[src/rtl/rdm_row_sender.sv]
// Row sender: drains ROW_LEN-sample rows from the upstream FIFO as contiguous bursts separated by idle gaps.
// Optional feature macro RDM_TX_FRAME_EN: frame_start begins a frame of NUM_ROWS rows, and frame_done marks the end of the frame.
module rdm_row_sender #(
    parameter int ROW_LEN  = 64,
    parameter int ROW_GAP  = 48,
    parameter int NUM_ROWS = 512
) (
    input  logic        clk_100mhz,
    input  logic        reset_n,
    input  logic [7:0]  fifo_dout,
    input  logic        fifo_empty,
    input  logic [11:0] fifo_count,
    output logic        fifo_rd_en,
    output logic        rdm_data_tvalid,
    output logic [7:0]  rdm_amp_data,
    output logic        rdm_fifo_empty,
    output logic        row_done,
    output logic [11:0] row_idx,
    input  logic        frame_start,
    output logic        frame_done,
    output logic [1:0]  dbg_state
);
    // Neither interface has back-pressure. Each cycle that fifo_rd_en is high, the FIFO returns
    // one word on fifo_dout in the following cycle. rdm_data_tvalid qualifies that word and
    // has no ready signal, so a row, once started, is never stalled.
    localparam int GW = $clog2(ROW_GAP + 1);

`ifdef RDM_TX_FRAME_EN
    typedef enum logic [1:0] {S_IDLE, S_SEND, S_GAP, S_WAIT_FRAME} state_t;
    localparam state_t RESET_STATE = S_WAIT_FRAME;
`else
    typedef enum logic [1:0] {S_IDLE, S_SEND, S_GAP} state_t;
    localparam state_t RESET_STATE = S_IDLE;
`endif

    state_t          r_state;
    state_t          w_next_state;
    state_t          w_gap_exit;
    logic [11:0]     r_cnt;
    logic [GW-1:0]   r_gap_cnt;
    logic            r_tvalid;
    logic            r_empty_d;
    logic            r_row_done;
    logic [11:0]     r_row_idx;
    logic            w_start_row;
    logic            w_empty_fall;
    logic            w_rd_en;

    assign w_rd_en      = (r_state == S_SEND);
    assign w_empty_fall = r_empty_d & ~fifo_empty;

    always_comb begin
        w_next_state = r_state;
        w_start_row  = 1'b0;
        case (r_state)
            S_IDLE: begin
                if (fifo_count >= 12'(ROW_LEN) && !fifo_empty) begin
                    w_next_state = S_SEND;
                    w_start_row  = 1'b1;
                end
            end
            S_SEND: begin
                if (r_cnt == 12'(ROW_LEN - 1)) w_next_state = S_GAP;
            end
            S_GAP: begin
                // The last sample is still on the output during the first GAP cycle.
                // Staying for ROW_GAP+1 cycles therefore leaves ROW_GAP silent cycles.
                if (r_gap_cnt == GW'(ROW_GAP)) w_next_state = w_gap_exit;
            end
`ifdef RDM_TX_FRAME_EN
            S_WAIT_FRAME: begin
                if (frame_start) w_next_state = S_IDLE;
            end
`endif
            default: w_next_state = RESET_STATE;
        endcase
    end

    always_ff @(posedge clk_100mhz) begin
        if (!reset_n) begin
            r_state    <= RESET_STATE;
            r_cnt      <= 12'd0;
            r_gap_cnt  <= '0;
            r_tvalid   <= 1'b0;
            r_empty_d  <= 1'b1;
            r_row_done <= 1'b0;
            r_row_idx  <= 12'd0;
        end else begin
            r_state    <= w_next_state;
            r_tvalid   <= w_rd_en;
            r_empty_d  <= fifo_empty;
            r_row_done <= r_tvalid & ~w_rd_en;
            r_cnt      <= (r_state == S_SEND) ? r_cnt + 12'd1 : 12'd0;
            r_gap_cnt  <= (r_state == S_GAP) ? r_gap_cnt + GW'(1) : '0;
            // A new row wins over the FIFO-refill clear, so the first row after the clear is row 1.
            if (w_start_row)
                r_row_idx <= w_empty_fall ? 12'd1 : r_row_idx + 12'd1;
            else if (w_empty_fall)
                r_row_idx <= 12'd0;
        end
    end

`ifdef RDM_TX_FRAME_EN
    localparam int FW = $clog2(NUM_ROWS + 1);

    logic [FW-1:0] r_frame_rows;
    logic          r_frame_done;

    assign w_gap_exit = (r_frame_rows == FW'(NUM_ROWS)) ? S_WAIT_FRAME : S_IDLE;

    always_ff @(posedge clk_100mhz) begin
        if (!reset_n) begin
            r_frame_rows <= '0;
            r_frame_done <= 1'b0;
        end else begin
            if (r_state == S_WAIT_FRAME && frame_start)
                r_frame_rows <= '0;
            else if (w_start_row)
                r_frame_rows <= r_frame_rows + FW'(1);
            r_frame_done <= r_tvalid & ~w_rd_en & (r_frame_rows == FW'(NUM_ROWS));
        end
    end

    assign frame_done = r_frame_done;
`else
    localparam int UNUSED_NUM_ROWS = NUM_ROWS;
    logic w_unused_frame_start;

    assign w_unused_frame_start = frame_start;
    assign w_gap_exit           = S_IDLE;
    assign frame_done           = 1'b0;
`endif

    assign fifo_rd_en      = w_rd_en;
    assign rdm_data_tvalid = r_tvalid;
    assign rdm_amp_data    = r_tvalid ? fifo_dout : 8'd0;
    assign rdm_fifo_empty  = r_empty_d;
    assign row_done        = r_row_done;
    assign row_idx         = r_row_idx;
    assign dbg_state       = r_state;

endmodule
[config.mk]
export PLATFORM = asap7
export DESIGN_NAME = rdm_row_sender
export DESIGN_NICKNAME = d
export VERILOG_FILES = /design/src/rtl/rdm_row_sender.sv
export SDC_FILE = /design/constraint.sdc
export NUM_CORES = 1
export LEC_CHECK = 0
export CAP_MARGIN = 5
export CORE_MARGIN = 1
export CORE_UTILIZATION = 48
export CORNER = TC
export DETAILED_ROUTE_END_ITERATION = 6
export DONT_BUFFER_PORTS = 1
export GPL_TIMING_DRIVEN = 0
export PLACE_DENSITY_LB_ADDON = 0.3
export SYNTH_ARGS = -nofsm -noshare
export SYNTH_HDL_FRONTEND = slang
export SYNTH_SLANG_ARGS = --single-unit
[constraint.sdc]
# times in ps, capacitances in fF
create_clock -name clk_100mhz -period 590 [get_ports clk_100mhz]
set_input_delay 88.5 -clock clk_100mhz [delete_from_list [all_inputs] [get_ports clk_100mhz]]
set_output_delay 88.5 -clock clk_100mhz [all_outputs]
set_load 1 [all_outputs]
==> results.cfg, run 1 <==
[critical_path]
cp_data_arrival_time_ps = 323
crit_path_max_fanout = 6
regToRegSetupSlack_ps = 308
required_ps = 631
crit-reg2reg-launch = r_cnt[0]
crit_type = reg -> reg
endpoint_kind = flop
start_kind = flop
cp-startpoint = r_cnt[0]
r2r_end = r_cnt[11]
rr_worst_depth = 5
cp-endpoint = r_cnt[11]

[clock_tree]
clk_latency_ps = 54
post-cts-setup-buffers = 0
cts_inserted_buffers = 5
cts_buffer_depth = 2
htreeDepth = 2
postCtsHoldBufs = 0
cts.sinks = 35
clockRootBuffer = BUFx2
cts_tree = done
cts_resized = 0
clkTransAtPathRegs_ps = 34

[routing]
top_layer_used = M5
drt-m2-wl_um = 137
drc_errors = 0
viasPerCell = 6.23
totalWireLength_um = 382
final_antenna_net_count = 0
dr_wl_m4_um = 47
num_vias = 1465
drt_iter0_drc = 27
m3WireLength_um = 177
routedWlPerCell_um = 1.63
first_pass_iters = 3

[synthesis]
syn_area_um2 = 22.9
ys_types = 23
synthCells = 177
yosys_warnings = 1
synth.avg_cell_area_um2 = 0.129
synth_seq_cells = 35
synth-seq-area-share_pct = 44.5
syn_nets = 201

[finish]
n_antenna_cell = 0
area_growth_pct = 10.5
drive_gt1_share_pct = 30.3
nets = 208
n_fill_cell = 248
seq_area_um2 = 10.2
multiInputGateArea_um2 = 11.2

[timing]
tightest_slew_ps = 58.8
clock.fmax_mhz = 3540
hold_violations = 0
slew_viol_final = 0
finalCriticalPeriod_ps = 282
tns_ps = 0
maxSlewHeadroom_pct = 81.6
setup_viol = 0
timing.final.ws_setup_ps = 308
finClkSkew_ps = 6.90
rsz0062_at_grt = no
post-route-period-util_pct = 47.9
whs_ps = 23.7

[global_route]
grt_pass1_wl_um = 633
grt_max_degree = 13
gr-total-overflow = 0
track_usage_pct = 6.27
grt_pass1_vias = 1435

[placement]
dp_hpwl_um = 296
gp_congestion = 0.506
portBuffers = 0
dp_worst_setup_slack_ps = 304

[power]
power.ir.vdd_worst_mv = 1.76
finalPower_uw = 132
p_leak_uw = 0.0229
power.density_nw_per_um2 = 5210

[min_path]
min_path_type = in -> reg

[floorplanning]
die_area_um2 = 79.4
fp.coreArea_um2 = 46.3
start_util_pct = 49.5
die_h_um = 8.91
die_w_um = 8.91
row_count = 25
pin_count = 51

[outcome]
status = finished, final reports clean

[flow_run]
maxCapViolCount = 0
==> per-layer routing <==
layer  GRT usage [%]  up-vias
M7                 0        -
M6                 0        0
M5              2.53        0
M4              3.78       22
M3              12.1       68
M2              12.3      773
M1                 -      602
==> placed cells by master, fill, tap and decap left out, types with 3 or more instances in the layout <==
cell | synthesis | layout
OAI21x1 | 9 | 9
AND2x2 | 19 | 19
XOR2x2 | 5 | 5
AO21x1 | 4 | 4
NAND2x1 | 12 | 12
BUFx2 | 4 | 9
AND3x1 | 18 | 18
OR4x1 | 5 | 5
OR3x1 | 13 | 13
INVx1 | 23 | 23
OA211x2 | 8 | 8
DFFHQNx1 | 35 | 35
OR2x2 | 6 | 6
AND4x1 | 3 | 3
==> logic make-up after synthesis <==
| group | Yosys count | synth area share [%] |
|---|---|---|
| XOR/XNOR | 7 | 4.90 |
| AND/OR/NAND/NOR | 82 | 32.4 |
| flip-flops | 35 | 44.5 |
| AO/OA/AOI/OAI | 24 | 11.6 |
| other | 1 | 0.191 |
| buffers and inverters | 28 | 6.30 |
==> metrics by stage <==
step | instances | cell area, µm² | utilization (%)
after floorplan | 177 | 22.9 | -
after global placement | 227 | 24.4 | 52.7
after detailed placement | 227 | 24.4 | 52.7
after CTS | 235 | 25.3 | 54.7
after global routing | 235 | 25.3 | 54.7
final | 235 | 25.3 | 54.7
==> Yosys cell counts <==
master    instances  area share, %
XNOR2x2           2            1.4
OR5x1             2            1.0
OR4x1             5            2.2
AND3x1           18            6.9
XOR2x2            5            3.5
BUFx6f            1           0.64
INVx1            23            4.4
OR3x1            13            5.0
AND2x2           19            7.3
OA21x2            2           0.89
NOR3x1            1           0.70
OA211x2           8            4.1
DFFHQNx1         35             45
AO22x1            1           0.57
AND3x2            1           0.45
AND4x1            3            1.3
TIELOx1           1           0.19
OR2x2             6            2.3
NAND2x1          12            4.6
BUFx2             4            1.3
NOR2x1            2           0.76
OAI21x1           9            4.6
AO21x1            4            1.5
==> critical path, cell delays in order, from the launching register on <==
cell and delay, ps:
DFFHQNx1 76, OR4x1 61, OR4x1 52, OR2x2 30, XOR2x2 33, AND2x2 19
==> where the power goes <==
| part | switching [µW] | internal (µW) |
|---|---|---|
| Sequential | 1.11 | 71.0 |
| Combinational | 4.24 | 3.82 |
| Clock | 25.0 | 26.8 |
| Total | 30.3 | 102 |
==> state kept, by name, summed over array words and instances (netlist names) <==
| signal | cells |
|---|---|
| r_cnt | 12 |
| row_idx | 12 |
| r_gap_cnt | 6 |
| dbg_state | 2 |
| rdm_data_tvalid | 1 |
| rdm_fifo_empty | 1 |
| row_done | 1 |
==> cell type report <==
type | count | area share [%]
inverter | 23 | 3.97
tap | 50 | 5.76
buffer | 5 | 1.73
clock inverter | 2 | 0.576
sequential | 35 | 40.3
multi-input combinational | 113 | 44.3
tie | 1 | 0.173
clock buffer | 6 | 3.17
==> worst min path at each step <==
stage	to	slack [ps]	cells after the start	startpoint
final	rdm_fifo_empty	24	1	reset_n
after global routing	rdm_fifo_empty	19	1	reset_n
after CTS	rdm_fifo_empty	21	1	reset_n
after detailed placement	r_cnt[10]	69	2	r_cnt[10]
after global placement	r_gap_cnt[4]	67	2	r_gap_cnt[4]
after floorplan	r_gap_cnt[4]	66	2	r_gap_cnt[4]
(Power assumes the default switching activity.)
==> inputs of run 2 (changes only) <==
--- a/config.mk
+++ b/config.mk
@@ -5,6 +5,7 @@
 export SDC_FILE = /design/constraint.sdc
 export NUM_CORES = 1
 export LEC_CHECK = 0
+export ABC_AREA = 1
 export CAP_MARGIN = 5
 export CORE_MARGIN = 1
 export CORE_UTILIZATION = 48
==> constraint.sdc (replaced) <==
# times in ps, capacitances in fF
create_clock -name clk_100mhz -period 250 [get_ports clk_100mhz]
set_input_delay 37.5 -clock clk_100mhz [delete_from_list [all_inputs] [get_ports clk_100mhz]]
set_output_delay 37.5 -clock clk_100mhz [all_outputs]
set_load 1 [all_outputs]
==> results.cfg, run 2 <==
[synthesis]
synth.avg_cell_area_um2 = 0.123
synthTopCellsByCount = 35 x DFFHQNx1, 34 x INVx1, 28 x NAND2x1, 26 x NOR2x1, 21 x AOI21x1
synth_area_leaders = DFFHQNx1 36%, AOI21x1 8.7%, NAND2x1 8.7%
yosysMostFrequentCell = DFFHQNx1
ys_types = 27
synth-seq-area-share_pct = 36.3
ys_async_sr_fraction_pct = 0
yosys_warnings = 1
synthCells = 228
syn_nets = 252
syn_area_um2 = 28.1
synth_seq_cells = 35
synth-main-ff-cell = DFFHQNx1
yosysTopAreaCell = DFFHQNx1
yosysTopAreaCellShare_pct = 36.3

[power]
p_sw_share_pct = 27.1
power.density_nw_per_um2 = 10100
power_frac_comb_pct = 11.9
p_sw_uw = 84.4
p_int_uw = 227
power.ir.vdd_worst_mv = 2.49
p_seq_share_pct = 55.2
p_leak_uw = 0.0247
clock_power_share_pct = 32.9

[timing]
post-route-period-util_pct = 93.5
tightest_slew_ps = 102
slew_viol_final = 0
finalCriticalPeriod_ps = 234
maxSlewHeadroom_pct = 68.0
hold_violations = 0
clock.fmax_mhz = 4280
tns_ps = 0
setup_viol = 0
rsz0062_at_grt = no
timing.final.ws_setup_ps = 16.2
finClkSkew_ps = 5.20

[critical_path]
start_kind = flop
regToRegSetupSlack_ps = 16
critPathBufInv = 0
worst_path_max_delay_cell = DFFHQNx1
crit_chain = NOR2x1, NAND3x2, NOR3x2, XOR2x2, NOR2x1
required_ps = 291
cp_data_arrival_time_ps = 274
critPathMaxStageDelay_ps = 71
critical-path-top-delay-family = simple AND/OR/NAND/NOR gates
crit_type = reg -> reg
endpoint_kind = flop
rr_worst_depth = 5
crit-reg2reg-launch = r_cnt[0]
r2r_end = r_cnt[8]
cpMostUsedCell = NOR2x1
crit_path_max_fanout = 8

[routing]
final_antenna_net_count = 0
viasPerCell = 5.96
drc_errors = 0
num_vias = 1769
routedWlPerCell_um = 1.45
first_pass_iters = 3
totalWireLength_um = 431
drt_iter0_drc = 24

[finish]
mostFrequentLayoutCells = 35 x DFFHQNx1, 34 x INVx1, 27 x NAND2x1, 26 x NOR2x1, 21 x AOI21x1
layout_commonest_cell = DFFHQNx1
post-route-util_pct = 53.7
nets = 264
n_antenna_cell = 0
n_fill_cell = 312
design_area_um2 = 30.9
area_growth_pct = 10.1
drive_gt1_share_pct = 22.0

[outcome]
status = finished, final reports clean

[placement]
portBuffers = 0
gp_congestion = 0.505
dp_worst_setup_slack_ps = 11.6
dp_hpwl_um = 338
place_area_um2 = 29.7

[global_route]
grt_pass1_wl_um = 702
gr-total-overflow = 0
track_usage_pct = 6.04
grt_max_degree = 12
grt_pass1_vias = 1690

[floorplanning]
die_h_um = 9.65
die_area_um2 = 93.1
die_w_um = 9.65
fp.coreArea_um2 = 57.6
pin_count = 51
start_util_pct = 48.8
row_count = 28

[clock_tree]
clockRootBuffer = BUFx2
clk_latency_ps = 52
cts_buffer_depth = 2
htreeDepth = 2
cts_inserted_buffers = 5
clkTransAtPathRegs_ps = 35
cts_tree = done
cts.sinks = 35

[min_path]
hold-path-endpoint = rdm_fifo_empty
whs_path_depth = 4
min_path_type = in -> reg
hp-start = fifo_empty

[flow_run]
maxCapViolCount = 0
## run 2: cell types whose count changed in the layout (fill, tap and decap cells not counted), sizes merged, moves of 7 or more
cell / before / now
NAND2: 12 / 29
NOR2: 2 / 29
INV: 25 / 39
OA211: 8 / 1
AOI21: 0 / 21
OR3: 13 / 2
## run 2: worst max-delay path by stage
| stage | depth (start not counted) | start | to | slack [ps] |
|---|---|---|---|---|
| 2_1_floorplan | 6 | row_idx[0] | row_idx[5] | 26 |
| 3_3_place_gp | 6 | dbg_state[0] | row_idx[8] | 12 |
| 3_5_place_dp | 6 | row_idx[0] | row_idx[5] | 12 |
| 4_1_cts | 6 | row_idx[0] | row_idx[5] | 6 |
| 5_1_grt | 6 | row_idx[0] | row_idx[5] | 5 |
| 6_report | 5 | r_cnt[0] | r_cnt[8] | 16 |
## run 2: cell type report
class / instances / area, µm² / share of cell area [%]
multi-input cells: 151 / 15.9 / 51.5
flip-flops and latches: 35 / 10.2 / 33.0
inverters: 38 / 1.74 / 5.61
well taps: 56 / 1.63 / 5.28
clock buffers: 7 / 0.685 / 2.22
repair buffers: 5 / 0.379 / 1.23
plain buffers: 3 / 0.233 / 0.755
clock inverters: 1 / 0.0729 / 0.236
tie cells: 1 / 0.0437 / 0.142
## run 2: tightest hold or removal path, delay by kind of cell
family,cells,cell delay [ps]
buffers and inverters,3,45
and+or+nand+nor,1,9
## run 2: routing by layer
layer | global-route usage (%) | routed length [µm]
M3 | 11.7 | 194
M6 | 0 | 0
M7 | 0 | 0
M2 | 12.4 | 168
M5 | 2.41 | 30
M4 | 3.04 | 38
## run 2: logic make-up after synthesis
kind of cell	synth area share, %
AOI/OAI and AO/OA	17.1
DFF	36.3
and+or+nand+nor	37.1
other	0.156
buffers and inverters	7.01
xor gates and xnor gates	2.28
## run 2: timing repair
action                                 4_1_cts  5_1_grt
hold buffers                                 2        2
setup endpoints to repair                    0        7
gates resized for setup                      0        1
endpoints found under the hold margin        3        3
setup buffers                                0        1
## run 2: per-stage QoR
stage	instances	total power, µW	hold slack (ps)
after detailed placement	284	215	34.3
after floorplan	228	211	33.6
after CTS	294	313	0.0212
after global placement	284	214	34.2
final	297	312	20.0
after global routing	297	320	16.2
## run 2: power by group through the flow
stage	Clock (µW)	Sequential (µW)	Combinational (µW)
floorplan	0	180	30.8
global placement	0	180	34.1
detailed placement	0	180	34.3
CTS	105	173	35.0
global route	109	172	38.9
finish	103	172	37.0
==> inputs of run 3 (changes only) <==
==> constraint.sdc (replaced) <==
# times in ps, capacitances in fF
create_clock -name clk_100mhz -period 250 [get_ports clk_100mhz]
set_input_delay 50 -clock clk_100mhz [delete_from_list [all_inputs] [get_ports clk_100mhz]]
set_output_delay 50 -clock clk_100mhz [all_outputs]
set_load 1 [all_outputs]
==> results.cfg, run 3 (synthesis gave the netlist of run 2 again) <==
[placement]
portBuffers = 0
dp.cells = 284
dp_worst_setup_slack_ps = 11.6
dp_hpwl_um = 338
gp_congestion = 0.505

[routing]
final_antenna_net_count = 0
first_pass_iters = 4
viasPerCell = 5.88
drt-m2-wl_um = 160
totalWireLength_um = 423
dr_wl_m4_um = 41
m3WireLength_um = 190
drc_errors = 0
drt_iter0_drc = 31
num_vias = 1735
routedWlPerCell_um = 1.43

[timing]
rsz0062_at_grt = no
whs_ps = 10.7
slew_viol_final = 0
hold_violations = 0
post-route-period-util_pct = 93.5
tns_ps = 0
timing.final.ws_setup_ps = 16.2
clock.fmax_mhz = 4280
finalCriticalPeriod_ps = 234
setup_viol = 0
maxSlewHeadroom_pct = 67.9
finClkSkew_ps = 5.54
tightest_slew_ps = 103

[critical_path]
required_ps = 290
crit_path_max_fanout = 8
r2r_end = r_cnt[8]
rr_worst_depth = 5
cp-endpoint = r_cnt[8]
endpoint_kind = flop
start_kind = flop
crit-reg2reg-launch = r_cnt[0]
cp-startpoint = r_cnt[0]
crit_type = reg -> reg
regToRegSetupSlack_ps = 16
cp_data_arrival_time_ps = 274

[clock_tree]
clockRootBuffer = BUFx2
cts_buffer_depth = 2
cts_tree = done
cts_inserted_buffers = 5
htreeDepth = 2
clkTransAtPathRegs_ps = 35
cts.sinks = 35
clk_latency_ps = 53

[min_path]
min_path_type = in -> reg
whs_path_depth = 1

[global_route]
grt_pass1_vias = 1688
grt_pass1_wl_um = 702
track_usage_pct = 6.04
gr-total-overflow = 0
grt_max_degree = 12

[power]
p_leak_uw = 0.0246
power.ir.vdd_worst_mv = 2.49
power.density_nw_per_um2 = 10100

[floorplanning]
row_count = 28
die_area_um2 = 93.1
pin_count = 51
die_w_um = 9.65
die_h_um = 9.65
fp.coreArea_um2 = 57.6
start_util_pct = 48.8

[finish]
area_growth_pct = 9.55
mostFrequentLayoutCells = 35 x DFFHQNx1, 34 x INVx1, 27 x NAND2x1, 26 x NOR2x1, 21 x AOI21x1
n_fill_cell = 312
nets = 262
n_antenna_cell = 0
drive_gt1_share_pct = 21.3
post-route-util_pct = 53.4
final_cells = 295
layout_commonest_cell = DFFHQNx1

[outcome]
status = finished, final reports clean

[flow_run]
maxCapViolCount = 0
==> run 3: cell count changes in the layout (fill, tap and decap cells not counted) <==
| cell | previous run | this run |
|---|---|---|
| BUFx2 | 11 | 9 |
==> run 3: final cells by class <==
cell class                 count  area (µm²)  area share (%)
inverter                      38        1.74            5.64
multi-input combinational    151        15.9            51.8
tie                            1      0.0437           0.142
timing repair buffer           3       0.233           0.758
buffer                         3       0.233           0.758
clock inverter                 1      0.0729           0.237
sequential                    35        10.2            33.2
tap                           56        1.63            5.31
clock buffer                   7       0.685            2.23
==> run 3: what timing repair did <==
action,CTS,global route
gates resized for setup,0,1
hold buffers,2,0
setup endpoints to repair,0,7
setup buffers,0,1
hold endpoints to repair,2,0
==> run 3: how the worst min path moves through the flow <==
stage	from	to
CTS	reset_n	row_done
global placement	reset_n	rdm_fifo_empty
floorplan	reset_n	rdm_fifo_empty
finish	reset_n	row_done
global route	reset_n	row_done
detailed placement	reset_n	rdm_fifo_empty
==> run 3: metrics by stage <==
stage,total power [µW],instance area [µm²]
final,311,30.8
after global routing,319,30.8
after CTS,313,30.6
after detailed placement,215,29.7
after global placement,214,29.7
after floorplan,211,28.1
==> run 3: power breakdown <==
part | internal [µW] | total [µW] | switching, µW
combinational | 11.9 | 36.2 | 24.3
sequential | 169 | 172 | 3.04
clock | 46.0 | 103 | 56.6
==> run 3: critical path, stage by stage (launching register included) <==
cell,delay [ps]
DFFHQNx1,71
NOR2x1,35
NAND3x2,33
NOR3x2,33
XOR2x2,38
NOR2x1,10
==> run 3: per-layer routing <==
layer  global-route usage, %  part of all wire (%)  vias up
M7                         0                     0        -
M6                         0                     0        0
M5                      2.41                   7.3        0
M4                      3.04                   9.7       34
M3                      11.7                    45       72
M2                      12.4                    38      895
M1                         -                     -      734
